$ cat src/rtl/sr_pulse_debouncer_pkg.sv
// Shared constants for the S/R push-button debouncer.
// Hardware defaults assume a 100 MHz clock; the SIM_* values keep benches short.
package sr_pulse_debouncer_pkg;

    localparam int DEBOUNCE_CYCLES_DEFAULT = 1_000_000;
    localparam int CNT_W_DEFAULT           = 20;

    localparam int SIM_DEBOUNCE_CYCLES = 4;
    localparam int SIM_CNT_W           = 3;

    // The counter must be able to reach DEBOUNCE_CYCLES-1 without wrapping.
    function automatic bit cnt_w_ok(input int cycles, input int w);
        return (64'(1) << w) >= 64'(cycles);
    endfunction

endpackage

$ cat src/rtl/debounce_channel.sv
// One button channel: 2-flop synchronizer, stability counter,
// debounced level and its one-cycle-delayed copy for rise detection.
import sr_pulse_debouncer_pkg::*;

module debounce_channel #(
    parameter int DEBOUNCE_CYCLES = DEBOUNCE_CYCLES_DEFAULT,
    parameter int CNT_W           = CNT_W_DEFAULT
) (
    input  logic clk,
    input  logic reset,
    input  logic btn_raw,
    output logic level,
    output logic rise
);

    if (DEBOUNCE_CYCLES < 2 || !cnt_w_ok(DEBOUNCE_CYCLES, CNT_W)) begin : g_bad
        $error("debounce_channel: illegal DEBOUNCE_CYCLES/CNT_W");
    end

    localparam logic [CNT_W-1:0] CNT_LAST = CNT_W'(DEBOUNCE_CYCLES - 1);

    logic             s1;
    logic             s2;
    logic             level_d;
    logic [CNT_W-1:0] cnt;
    logic             mismatch;

    assign mismatch = s2 ^ level;
    assign rise     = level & ~level_d;

    // Bring the asynchronous button into the clk domain.
    always_ff @(posedge clk or posedge reset) begin
        if (reset) begin
            s1 <= 1'b0;
            s2 <= 1'b0;
        end else begin
            s1 <= btn_raw;
            s2 <= s1;
        end
    end

    // Accept a new level only after an unbroken run of mismatching samples.
    always_ff @(posedge clk or posedge reset) begin
        if (reset) begin
            cnt     <= '0;
            level   <= 1'b0;
            level_d <= 1'b0;
        end else begin
            level_d <= level;
            if (!mismatch) begin
                cnt <= '0;
            end else if (cnt == CNT_LAST) begin
                cnt   <= '0;
                level <= ~level;
            end else begin
                cnt <= cnt + 1'b1;
            end
        end
    end

endmodule

$ cat src/rtl/sr_pulse_debouncer.sv
// Two debounced buttons turned into mutually exclusive one-cycle S/R pulses.
// Reset wins any tie, and a set press while reset is held is discarded.
import sr_pulse_debouncer_pkg::*;

module sr_pulse_debouncer #(
    parameter int DEBOUNCE_CYCLES = DEBOUNCE_CYCLES_DEFAULT,
    parameter int CNT_W           = CNT_W_DEFAULT
) (
    input  logic clk,
    input  logic reset,
    input  logic btn_set,
    input  logic btn_reset,
    output logic S,
    output logic R,
    output logic set_level,
    output logic reset_level
);

    logic rise_set;
    logic rise_reset;

    debounce_channel #(
        .DEBOUNCE_CYCLES (DEBOUNCE_CYCLES),
        .CNT_W           (CNT_W)
    ) u_set (
        .clk     (clk),
        .reset   (reset),
        .btn_raw (btn_set),
        .level   (set_level),
        .rise    (rise_set)
    );

    debounce_channel #(
        .DEBOUNCE_CYCLES (DEBOUNCE_CYCLES),
        .CNT_W           (CNT_W)
    ) u_reset (
        .clk     (clk),
        .reset   (reset),
        .btn_raw (btn_reset),
        .level   (reset_level),
        .rise    (rise_reset)
    );

    // Registered pulses; R is never masked, S yields to any reset activity.
    always_ff @(posedge clk or posedge reset) begin
        if (reset) begin
            S <= 1'b0;
            R <= 1'b0;
        end else begin
            R <= rise_reset;
            S <= rise_set & ~rise_reset & ~reset_level;
        end
    end

endmodule
$ cat config.mk
export PLATFORM = asap7
export DESIGN_NAME = sr_pulse_debouncer
export DESIGN_NICKNAME = d
export VERILOG_FILES = /design/src/rtl/sr_pulse_debouncer_pkg.sv /design/src/rtl/debounce_channel.sv /design/src/rtl/sr_pulse_debouncer.sv
export SDC_FILE = /design/constraint.sdc
export NUM_CORES = 1
export LEC_CHECK = 0
export ABC_AREA = 1
export BUFFER_PORTS_ARGS = -buffer_cell BUFx4_ASAP7_75t_R
export CAP_MARGIN = 20
export CORE_MARGIN = 1
export CORE_UTILIZATION = 58
export CORNER = BC
export DETAILED_ROUTE_END_ITERATION = 10
export PLACE_DENSITY = 0.88
export SYNTH_ARGS = -nofsm -noshare
export SYNTH_HDL_FRONTEND = slang
export SYNTH_SLANG_ARGS = --single-unit
$ cat constraint.sdc
# times in ps, capacitances in fF
create_clock -name clk -period 281 [get_ports clk]
set_input_delay 14.05 -clock clk [delete_from_list [all_inputs] [get_ports clk]]
set_output_delay 14.05 -clock clk [all_outputs]
set_load 1 [all_outputs]
Word-level counts from Yosys, hierarchy flattened. Index checks and enable logic that the tools add are counted.

Bits in registers: 50. Bits of input ports: 4. Output and inout bits: 4. Logic and storage cells: 33.

Add/sub/neg operators: 2. Equality and inequality tests: 2. Muxes and demuxes: 4. Bitwise gates (word level): 11. Reductions and logical operators: 2.

Operators with widths (number): $mux W20 (4); $add A20 B1 Y20 const B (2); $eq A20 B20 Y1 const B (2); $not A1 Y1 (5); $and A1 B1 Y1 (4); $reduce_and A2 Y1 (2); $xor A1 B1 Y1 (2).

Longest topological paths before layout. Gate-level depths: netlist of the first run.

Depth in word-level cells: 5. Mapped depth: 8.

Hierarchy. A second synthesis of the first run with hierarchy kept.

Cell total of the unflattened synthesis: 334. Area, all modules: 45.883 µm².

Modules (own cells, without submodules): debounce_channel (instances 2, cells an instance 163, area each 22.293 µm²); sr_pulse_debouncer (instances 1, cells an instance 8, area each 1.298 µm²).

Least setup slack after synthesis of the first run. No wires, ideal clock.

Path kind: reg-to-reg. Start: register u_set.cnt[0]. End: register u_set.cnt[9]. Arrival time: 159.3 ps. Required time: 265.8 ps. Path slack: 106.5 ps. Stages on the path, launching flop included: 7. Buffers on the path: 0. Clock period less this slack: 174.5 ps. Cell sequence: DFFASRHQNx1 -> NOR2x2 -> NAND2x1 -> NOR2x1 -> NAND2x1 -> XNOR2x2 -> NOR2x1.

Word-level cells in the longest chain between the ends: 3.

Ends and longest elaborated chain: start: declaration (line debounce_channel.sv:25) `logic [CNT_W-1:0] cnt;`; start signal: assignment (line debounce_channel.sv:56) `cnt <= cnt + 1'b1;`; $add A20 B1 Y20 / $eq A20 B20 Y1 (equally long branches) (line debounce_channel.sv:56, debounce_channel.sv:52); $mux W20 (*) (line debounce_channel.sv:52) `end else if (cnt == CNT_LAST) begin`; $mux W20 (*) (line debounce_channel.sv:50) `if (!mismatch) begin`.

Mark *: on every way between the ends. The rest lies on a longest branch, timed or not. A chain may end at the register's enable or synchronous reset.

Worst setup path after layout of the first run.
Start: register u_reset.cnt[0]. End: register u_reset.cnt[16].

Word-level cells in the longest chain between the ends: 3.

Ends and longest elaborated chain (line): start: declaration (debounce_channel.sv:25); start signal: assignment (debounce_channel.sv:56); $add A20 B1 Y20 / $eq A20 B20 Y1 (equally long branches) (debounce_channel.sv:56, debounce_channel.sv:52); $mux W20 (*) (debounce_channel.sv:52); $mux W20 (*) (debounce_channel.sv:50).

Marks and branches as above.

==> results.md, run 1 <==
- Final Skew: 4.404 ps
- Buffers on Ports: 7
- Post-synthesis sequential area ratio: 42.89%
- # clock sinks: 50
- Status: complete, no violations
- M2 Track Usage GR: 16.18%
- Cells after Synth: 324
- Final core occ: 66.32%
- Commonest cells in the netlist: 55 x NOR2x1, 51 x INVx1, 50 x DFFASRHQNx1, 45 x NAND2x1, 19 x AND3x1
- First-pass GRT wire length: 1190 um
- Htree depth: 2
- Clock buffer count from CTS: 5
- Worst-path clk slew: 34 ps
- Crit path kind: flip-flop to flip-flop
- Layout cell share with drive strength beyond 1: 14.58%
- ANT cells: 0
- Top cell type's share of synthesized area: 42.89%
- M4 usage: 1.614%
- Gpl congestion: 0.5526
- Type of the worst min-delay path: input pin to async pin
- Core Region: 75.12 sq um
- FF+latch count, synth: 50
- Mean area per synthesized cell: 0.1364 sq um
- Cell taking the most area after synthesis: DFFASRHQNx1
- CP peak stage delay: 58 ps
- FMAX: 5187 MHz
- CTS tree: done
- Final WL: 699 um
- Worst skew pair latency: 43 ps
- Vias/cell: 6.088
- CP bufs+invs: 1
- VDD IR max: 1.932 mV
- Lkg Pwr: 21.28 nW
- Worst Max-Slew Pin Slew: 108.4 ps
- I/O pins: 8
- Area growth syn-to-layout: 12.74%
- Unrepaired setup endpoints after global routing: no
- Slack of the worst reg-to-reg path: 88 ps
- Arrival time of the worst setup path: 221 ps
- Endpoints failing setup: 0
- Top Registers: u_reset.cnt x20, u_set.cnt x20
- Starting Density: 58.83%
- Reg2reg start: u_reset.cnt[0]
- Number of global-route vias before repair: 2747
- Most common cell in the netlist: NOR2x1
- Count of cell types in the netlist: 23
- Initial DRC count: 29
- Drt drc: 0
- Row Count: 32
- Pwr Density: 6507 nW/um^2
- Final net count: 394
- Grt ovf: 0
- Final antenna-violating net count: 0
- Fin crit share: 68.61%
- Max-Cap Viols: 0
- Syn Std Cell Area: 44.19 sq um
- Setup TNS: 0 ps
- Reg2reg end: u_reset.cnt[16]
- Cells on worst reg2reg path: 6
- Routed vias: 2770
- Slew Viols, Final: 0
- Clock Path Buffers: 2
- CP delay by family, top: simple AND/OR/NAND/NOR gates
- Critical path capture point type: flip-flop
- Relative slew slack: 66.12%
- Yosys warning count: 1
- Largest net degree at the start of global routing: 51
- Critical path peak fanout: 7
- CP cell instances: NOR2x2 -> NAND2x2 -> INVx3 -> NAND3x2 -> OAI21x1 -> AOI21x1
- Postcts setup bufs: 0
- Startpoint types: flip-flop
- Full die area: 115.1 sq um
- DRT Pass-1 Iters: 3
- Final hold viol count: 0
- Async S/R FF share, synth: 100.0%
- Die X-Extent: 10.73 um
- Post-DP HPWL: 538.8 um
- Top FF cell, synth: DFFASRHQNx1
- Crit path max-delay cell type: DFFASRHQNx1
- M3 Use GR: 19.38%
- Root Driver: BUFx2
- Height of the die: 10.73 um
- GR peak layer: M3
- Routed wire per std cell: 1.536 um
- GR Util All Layers: 8.047%
- Top cells by area, synth: DFFASRHQNx1 43%, NOR2x1 11%, NAND2x1 8.9%
- Tmin final: 192.8 ps
- CP required: 310 ps
kinds of logic after synthesis:
logic type             Yosys count  synth area share [%]
XOR/XNOR                         5                 1.815
AO/OA/AOI/OAI                   48                 11.65
other                            1               0.09898
AND/OR/NAND/NOR                162                 37.38
flip-flops                      50                 42.89
buffers and inverters           58                 6.170
layer usage:
layer	part of all wire, %	vias to the layer above	wire length [um]
M7	0	-	0
M6	0	0	0
M5	1.3	0	9
M4	6.7	16	47
M3	59	120	410
M2	33	1550	232
M1	-	1084	-
worst register-to-register path, stage by stage (launching register included):
cell and delay (ps):
DFFASRHQNx1 58, NOR2x2 19, NAND2x2 26, INVx3 13
NAND3x2 17, OAI21x1 29, AOI21x1 19
worst max path at each step:
stage / slack (ps) / startpoint / end / depth (start not counted)
6_report: 88 / u_reset.cnt[0] / u_reset.cnt[16] / 6
5_1_grt: 82 / u_reset.cnt[0] / u_reset.cnt[16] / 6
4_1_cts: 92 / u_set.cnt[0] / u_set.cnt[9] / 6
3_5_place_dp: 98 / u_set.cnt[0] / u_set.cnt[9] / 6
3_3_place_gp: 102 / u_set.cnt[0] / u_set.cnt[9] / 6
2_1_floorplan: 107 / u_set.cnt[0] / u_set.cnt[9] / 6
where the power goes:
group / internal [mW] / switching, mW
sequential: 0.157 / 0.00372
clock: 0.0447 / 0.0884
combinational: 0.00878 / 0.0219
total: 0.210 / 0.114
layout make-up:
class,instances,area (sq um)
Fill cell,356,25.30
Multi-Input combinational cell,215,22.47
Sequential cell,50,18.95
Inverter,54,2.420
Tie cell,50,2.187
Tap cell,64,1.866
Timing Repair Buffer,14,1.239
Clock buffer,6,0.5395
Clock inverter,2,0.1458
through the flow:
step	cells	hold slack, ps	power (mW)	setup slack (ps)	cell area [sq um]
finish	455	4.845	0.3242	88.21	49.82
global route	455	2.869	0.3344	81.80	49.82
CTS	455	7.234	0.3257	91.57	49.82
detailed placement	441	20.35	0.1943	97.62	48.70
global placement	441	20.28	0.1937	102.0	48.70
floorplan	373	4.078	0.1894	106.5	46.34
cells in the final DEF (no fill, tap or decap), drive strengths merged:
master	instances
NOR2	59
INV	56
DFFASRHQN	50
TIEHI	50
NAND2	49
BUF	20
AND3	19
AOI21	16
NAND3	15
OAI21	13
AO21	12
NOR3	9
AND2	8
OA21	7
XNOR2	3
OR2	3
XOR2	2
what timing repair did:
action | CTS | global route
hold buffers | 6 | 0
gates resized for setup | 0 | 0
hold endpoints to repair | 2 | 0
(Power assumes the default switching activity.)
==> run 2: changes to the inputs <==
--- a/config.mk
+++ b/config.mk
@@ -5,7 +5,7 @@
 export SDC_FILE = /design/constraint.sdc
 export NUM_CORES = 1
 export LEC_CHECK = 0
-export ABC_AREA = 1
+export ABC_AREA = 0
 export BUFFER_PORTS_ARGS = -buffer_cell BUFx4_ASAP7_75t_R
 export CAP_MARGIN = 20
 export CORE_MARGIN = 1
==> constraint.sdc (replaced) <==
# times in ps, capacitances in fF
create_clock -name clk -period 180 [get_ports clk]
set_input_delay 9 -clock clk [delete_from_list [all_inputs] [get_ports clk]]
set_output_delay 9 -clock clk [all_outputs]
set_load 1 [all_outputs]
==> run 2 against run 1 <==
The run now ends with negative setup slack unresolved. Largest cell class is now registers. Critical path depth decreased by 2. Critical endpoint is now u_reset.cnt[14]. Sequential share of layout area increased by 4.2 points. Highest routed layer unchanged. Power increased by 48%. Count of clock-buffer cells in the layout increased by 1.
==> results.md, run 2 <==
- Largest net degree at the start of global routing: 51 (unchanged)
- Final hold viol count: 0 (unchanged)
- Buffers on Ports: 7 (unchanged)
- Layout cell share with drive strength beyond 1: 32.83% (was 14.58%)
- Top Registers: u_reset.cnt x20, u_set.cnt x20 (unchanged)
- Top cell type's share of synthesized area: 52.91% (was 42.89%)
- Post-synthesis sequential area ratio: 52.91% (was 42.89%)
- ANT cells: 0 (unchanged)
- Number of global-route vias before repair: 2355 (was 2747)
- Area of the multi-input gates: 15.29 sq um (was 22.47 sq um)
- VDD IR max: 3.703 mV (was 1.932 mV)
- Arrival time of the worst setup path: 214 ps (was 221 ps)
- Max-Cap Viols: 0 (unchanged)
- CP required: 208 ps (was 310 ps)
- # clock sinks: 50 (unchanged)
- Failing checks: negative setup slack
- Worst skew pair latency: 42 ps (was 43 ps)
- CP peak stage delay: 52 ps (was 58 ps)
- Cells after Synth: 224 (was 324)
- Type of the worst min-delay path: input pin to async pin (unchanged)
- Mean area per synthesized cell: 0.1599 sq um (was 0.1364 sq um)
- Critical path capture point type: flip-flop (unchanged)
- FF+latch count, synth: 50 (unchanged)
- Final core occ: 75.74% (was 66.32%)
- Top FF cell, synth: DFFASRHQNx1 (unchanged)
- CTS tree: done (unchanged)
- Final Skew: 5.216 ps (was 4.404 ps)
- Lkg Pwr: 23.32 nW (was 21.28 nW)
- Core Region: 59.19 sq um (was 75.12 sq um)
- First-pass GRT wire length: 1038 um (was 1190 um)
- Tmin final: 186.8 ps (was 192.8 ps)
- Initial DRC count: 46 (was 29)
- Height of the die: 9.859 um (was 10.73 um)
- Clock buffer count from CTS: 5 (unchanged)
- Final antenna-violating net count: 0 (unchanged)
- Die X-Extent: 9.859 um (was 10.73 um)
- Full die area: 97.20 sq um (was 115.1 sq um)
- Critical path peak fanout: 7 (unchanged)
- Clock Path Buffers: 2 (unchanged)
- Routed vias: 2593 (was 2770)
- Fin crit share: 103.8% (was 68.61%)
- Crit path max-delay cell type: DFFASRHQNx1 (unchanged)
- Final worst setup slack: -6.755 ps (was 88.21 ps)
- Commonest cells in the netlist: 50 x DFFASRHQNx1, 24 x INVx1, 21 x AND3x1, 16 x NAND2x1, 16 x OR4x1 (was 55 x NOR2x1, 51 x INVx1, 50 x DFFASRHQNx1, 45 x NAND2x1, 19 x AND3x1)
- Async S/R FF share, synth: 100.0% (unchanged)
- CP cell instances: OR4x2 -> OR4x1 -> XNOR2x2 -> AND3x1 (was NOR2x2 -> NAND2x2 -> INVx3 -> NAND3x2 -> OAI21x1 -> AOI21x1)
- Starting Density: 60.52% (was 58.83%)
- Top cells by area, synth: DFFASRHQNx1 53%, AND3x1 5.1%, OR4x1 4.6% (was DFFASRHQNx1 43%, NOR2x1 11%, NAND2x1 8.9%)
- Root Driver: BUFx2 (unchanged)
- Final WL: 614 um (was 699 um)
- Routed wire per std cell: 1.582 um (was 1.536 um)
- Relative slew slack: 66.14% (was 66.12%)
- Pwr Density: 10690 nW/um^2 (was 6507 nW/um^2)
- Slew Viols, Final: 0 (unchanged)
- Yosys warning count: 1 (unchanged)
- Worst Max-Slew Pin Slew: 108.4 ps (about the same)
- Status: finished with violations (was complete, no violations)
- Htree depth: 2 (unchanged)
- Worst-path clk slew: 31 ps (was 34 ps)
- DRT Pass-1 Iters: 3 (unchanged)
- Startpoint types: flip-flop (unchanged)
- Endpoints failing setup: 6 (was 0)
- Gpl congestion: 0.6116 (was 0.5526)
- I/O pins: 8 (unchanged)
- # fillers: 284 (was 356)
- Cell taking the most area after synthesis: DFFASRHQNx1 (unchanged)
- Unrepaired setup endpoints after global routing: yes (was no)
- Grt ovf: 0 (unchanged)
- Vias/cell: 6.683 (was 6.088)
- Sequential cell area: 18.95 sq um (unchanged)
- Final net count: 336 (was 394)
- Syn Std Cell Area: 35.82 sq um (was 44.19 sq um)
- Most common cell in the netlist: DFFASRHQNx1 (was NOR2x1)
- Hold slack: 1.871 ps (was 4.845 ps)
- Crit path kind: flip-flop to flip-flop (unchanged)
- Area growth syn-to-layout: 25.15% (was 12.74%)
- Row Count: 28 (was 32)
- Count of cell types in the netlist: 28 (was 23)
- Placement Setup Slack: -9.579 ps (was 97.62 ps)
- FMAX: 5355 MHz (was 5187 MHz)
- GR Util All Layers: 8.102% (was 8.047%)
- Commonest cells after routing, fill and taps aside: 50 x DFFASRHQNx1, 50 x TIEHIx1, 43 x BUFx3 (was 55 x NOR2x1, 51 x INVx1, 50 x DFFASRHQNx1, 50 x TIEHIx1, 45 x NAND2x1)
- Drt drc: 0 (unchanged)
- Post-DP HPWL: 427.1 um (was 538.8 um)
run 2: metrics by stage:
stage | total power, mW | setup TNS (ps) | area [sq um] | std cells
3_5_place_dp | 0.3061 | -54.60 | 43.10 | 368
3_3_place_gp | 0.3055 | -25.11 | 43.10 | 368
5_1_grt | 0.4938 | -42.02 | 44.83 | 388
6_report | 0.4792 | -12.39 | 44.83 | 388
4_1_cts | 0.4789 | -5.881 | 44.54 | 386
2_1_floorplan | 0.2938 | -48.08 | 37.97 | 273
run 2: path summary, 6_finish.rpt:
check                      depth (start not counted)         endpoint  slack, ps           start
setup reg to reg                                   4  u_reset.cnt[14]         -7  u_reset.cnt[3]
hold reg to reg                                    1         u_set.s2         31        u_set.s1
max in group asynchronous                          3     u_set.cnt[7]        149           reset
hold / removal                                     3    u_set.cnt[18]          2           reset
setup / recovery                                   4  u_reset.cnt[14]         -7  u_reset.cnt[3]
min in group clk                                   4         u_set.s1          6         btn_set
run 2: worst max-delay path: cells and delay by family, from the launching register on:
kind | cells | cell delay (ps)
flip-flops | 1 | 52
AND/OR/NAND/NOR | 3 | 95
XOR/XNOR | 1 | 24
run 2: per-layer routing:
metal / wire, um / GRT usage (%) / vias up / share of wire (%)
M7: 0 / 0 / - / 0
M6: 0 / 0 / 0 / 0
M5: 9 / 2.255 / 0 / 1.5
M4: 58 / 1.581 / 11 / 9.4
M3: 316 / 16.32 / 170 / 51
M2: 229 / 19.38 / 1455 / 37
M1: - / - / 957 / -
run 2: area by class of cell:
type | count | share of cell area [%]
flip-flops and latches | 50 | 42.28
multi-input cells | 143 | 34.11
repair buffers | 58 | 11.61
tie cells | 50 | 4.878
well taps | 56 | 3.642
inverters | 24 | 2.341
clock buffers | 7 | 1.138
run 2: logic make-up after synthesis:
logic type / after synthesis / synth area share [%]
buffers and inverters: 31 / 4.843
xor gates and xnor gates: 9 / 4.029
and+or+nand+nor: 104 / 27.68
DFF: 50 / 52.91
other: 1 / 0.1221
AOI/OAI and AO/OA: 29 / 10.42
run 2: timing repair:
action | 4_1_cts | 5_1_grt
pin swaps | 10 | 9
gates cloned | 1 | 0
hold buffers | 6 | 0
endpoints found under the setup margin | 18 | 18
resized for setup | 4 | 3
endpoints found under the hold margin | 2 | 0
setup buffers | 4 | 2
run 2: where the power goes:
group	leakage, nW	total, mW	internal (mW)	switching [mW]
clock network	0.304	0.174	0.0520	0.122
registers	5.09	0.249	0.245	0.00386
logic	17.9	0.0555	0.0228	0.0327
total	23.3	0.479	0.320	0.159
==> run 3: changes to the inputs <==
--- a/config.mk
+++ b/config.mk
@@ -5,7 +5,7 @@
 export SDC_FILE = /design/constraint.sdc
 export NUM_CORES = 1
 export LEC_CHECK = 0
-export ABC_AREA = 0
+export ABC_AREA = 1
 export BUFFER_PORTS_ARGS = -buffer_cell BUFx4_ASAP7_75t_R
 export CAP_MARGIN = 20
 export CORE_MARGIN = 1
==> run 3 against run 2 <==
The flow finishes with violations (negative hold slack). Die area up 18%. Combinational power rose by 3.6%. Maximum frequency increased by 4.7%. Power increased by 6.9%. Sequential share of layout area shrank 7.2 points. Count of clock-buffer cells in the layout decreased by 2. Core utilization decreased by 3.9 points. Via count increased by 14%. Final cell count rose by 29%. Clock power is 17% higher.
==> results.md, run 3 (synthesis results as in run 1) <==
- Pwr Density: 9484 nW/um^2 (was 10690 nW/um^2)
- Failing checks: negative hold slack (was negative setup slack)
- Layout cell share with drive strength beyond 1: 23.22% (was 32.83%)
- GR Util All Layers: 8.522% (was 8.102%)
- Post-DP HPWL: 576.1 um (was 427.1 um)
- Startpoint types: flip-flop (unchanged)
- Final Skew: 5.676 ps (was 5.216 ps)
- Row Count: 32 (was 28)
- Die X-Extent: 10.73 um (was 9.859 um)
- Max-Cap Viols: 0 (unchanged)
- Cell Area, Placed: 51.09 sq um (was 43.10 sq um)
- DRT Pass-1 Iters: 3 (unchanged)
- Final antenna-violating net count: 0 (unchanged)
- Height of the die: 10.73 um (was 9.859 um)
- Number of global-route vias before repair: 2915 (was 2355)
- I/O pins: 8 (unchanged)
- DR WL M4: 43 um (was 58 um)
- Commonest cells after routing, fill and taps aside: 55 x NOR2x1, 51 x INVx1, 50 x DFFASRHQNx1, 50 x TIEHIx1, 45 x NAND2x1 (was 50 x DFFASRHQNx1, 50 x TIEHIx1, 43 x BUFx3)
- FMAX: 5609 MHz (was 5355 MHz)
- M2 WL: 254 um (was 229 um)
- Post-cts gate resize count: 0 (was 4)
- Final WL: 765 um (was 614 um)
- Core Region: 75.12 sq um (was 59.19 sq um)
- VDD IR max: 4.568 mV (was 3.703 mV)
- # clock sinks: 50 (unchanged)
- Crit path kind: flip-flop to flip-flop (unchanged)
- First-pass GRT wire length: 1268 um (was 1038 um)
- Vias/cell: 5.918 (was 6.683)
- Initial DRC count: 52 (was 46)
- Tmin final: 178.3 ps (was 186.8 ps)
- ANT cells: 0 (unchanged)
- Gpl congestion: 0.5472 (was 0.6116)
- Unrepaired setup endpoints after global routing: yes (unchanged)
- Clock buffer count from CTS: 5 (unchanged)
- Clock Path Buffers: 2 (unchanged)
- Commonest non-fill, non-tap cell in the layout: NOR2x1
- Worst-path clk slew: 38 ps (was 31 ps)
- Routed vias: 2953 (was 2593)
- Fin crit share: 99.05% (was 103.8%)
- Crit. Startpoint: u_reset.cnt[2] (was u_reset.cnt[3])
- Largest net degree at the start of global routing: 20 (was 51)
- Grt ovf: 0 (unchanged)
- CTS tree: done (unchanged)
- Final net count: 438 (was 336)
- Status: finished with violations (unchanged)
- Starting Density: 58.83% (was 60.52%)
- Buffers on Ports: 7 (unchanged)
- Lkg Pwr: 27.04 nW (was 23.32 nW)
- Full die area: 115.1 sq um (was 97.20 sq um)
- CP required: 209 ps (was 208 ps)
- Critical path capture point type: flip-flop (unchanged)
- Post-route cell area: 53.99 sq um (was 44.83 sq um)
- Slew Viols, Final: 0 (unchanged)
- Relative slew slack: 66.43% (was 66.14%)
- Root Driver: BUFx2 (unchanged)
- Final hold viol count: 1 (was 0)
- Drt drc: 0 (unchanged)
- Type of the worst min-delay path: input pin to async pin (unchanged)
- Wire length on M3: 458 um (was 316 um)
- Endpoints failing setup: 0 (was 6)
- Htree depth: 2 (unchanged)
- Top Registers: u_reset.cnt x20, u_set.cnt x20 (unchanged)
- Arrival time of the worst setup path: 207 ps (was 214 ps)
- Area growth syn-to-layout: 22.17% (was 25.15%)
- Hold slack: -0.05103 ps (was 1.871 ps)
- Cells on worst reg2reg path: 6 (was 4)
- Critical path peak fanout: 7 (unchanged)
- # fillers: 357 (was 284)
- Worst Max-Slew Pin Slew: 107.4 ps (was 108.4 ps)
- Routed wire per std cell: 1.533 um (was 1.582 um)
- Setup TNS: 0 ps (was -12.39 ps)
- Power Total: 0.5120 mW (was 0.4792 mW)
- Worst skew pair latency: 45 ps (was 42 ps)
- Reg2reg start: u_reset.cnt[2] (was u_reset.cnt[3])
## run 3: cell types whose count changed in the layout (fill, tap and decap cells not counted), moves of 9 or more
cell / before / now
NOR2x1: 1 / 55
NAND2x1: 16 / 45
INVx1: 24 / 51
AOI21x1: 1 / 16
OR3x1: 15 / 0
NAND3x1: 0 / 14
OR4x1: 13 / 0
AO21x1: 3 / 12
## run 3: what timing repair did
item                                   4_1_cts  5_1_grt
endpoints found under the hold margin       16        1
setup endpoints to repair                   11       14
hold buffers                                 7        1
setup buffers                                3       13
pin swaps                                    3        3
## run 3: stage by stage
step	cells	utilization, %	hold WS [ps]	worst slack, ps
floorplan	373	-	-0.9718	5.532
global placement	467	68.01	15.23	8.934
detailed placement	467	68.01	15.33	3.868
CTS	485	70.19	1.245	2.755
global route	499	71.88	1.013	-3.644
finish	499	71.88	-0.05103	1.713
## run 3: area by class of cell
cell class	instances	area, sq um	share of cell area [%]
multi-input combinational	215	22.47	41.61
timing repair buffer	58	5.234	9.695
inverter	54	2.420	4.483
tie	50	2.187	4.051
tap	64	1.866	3.457
clock buffer	5	0.3645	0.6751
sequential	50	18.95	35.11
clock inverter	3	0.4957	0.9182
## run 3: final timing paths
kind / slack, ps / endpoint
worst max-delay path: 2 / u_reset.cnt[16]
worst min-delay path: -0.05 / u_reset.cnt[12]
worst max register to register: 2 / u_reset.cnt[16]
worst min register to register: 27 / u_reset.s2
max in group asynchronous: 119 / u_set.cnt[8]
min in group clk: 2 / u_set.s1
## run 3: critical path, stage by stage, from the launching register on
cell	delay, ps
DFFASRHQNx1	53
NOR2x1	16
NAND2x2	22
INVx3	12
NAND3x2	12
OAI21x1	26
AOI21x1	16
## run 3: report_power, final
part	switching [mW]	internal [mW]	total (mW)
registers	0.00562	0.245	0.250
clock network	0.152	0.0526	0.204
logic	0.0366	0.0209	0.0575
total	0.194	0.318	0.512
## run 3: metal layers
metal  global-route usage (%)  share of wire (%)  vias to the layer above
M1                          -                  -                     1172
M6                          0                  0                        0
M7                          0                  0                        -
M3                      20.32                 60                      139
M2                      17.93                 33                     1630
M4                      1.435                5.6                       12
M5                      1.342                1.0                        0
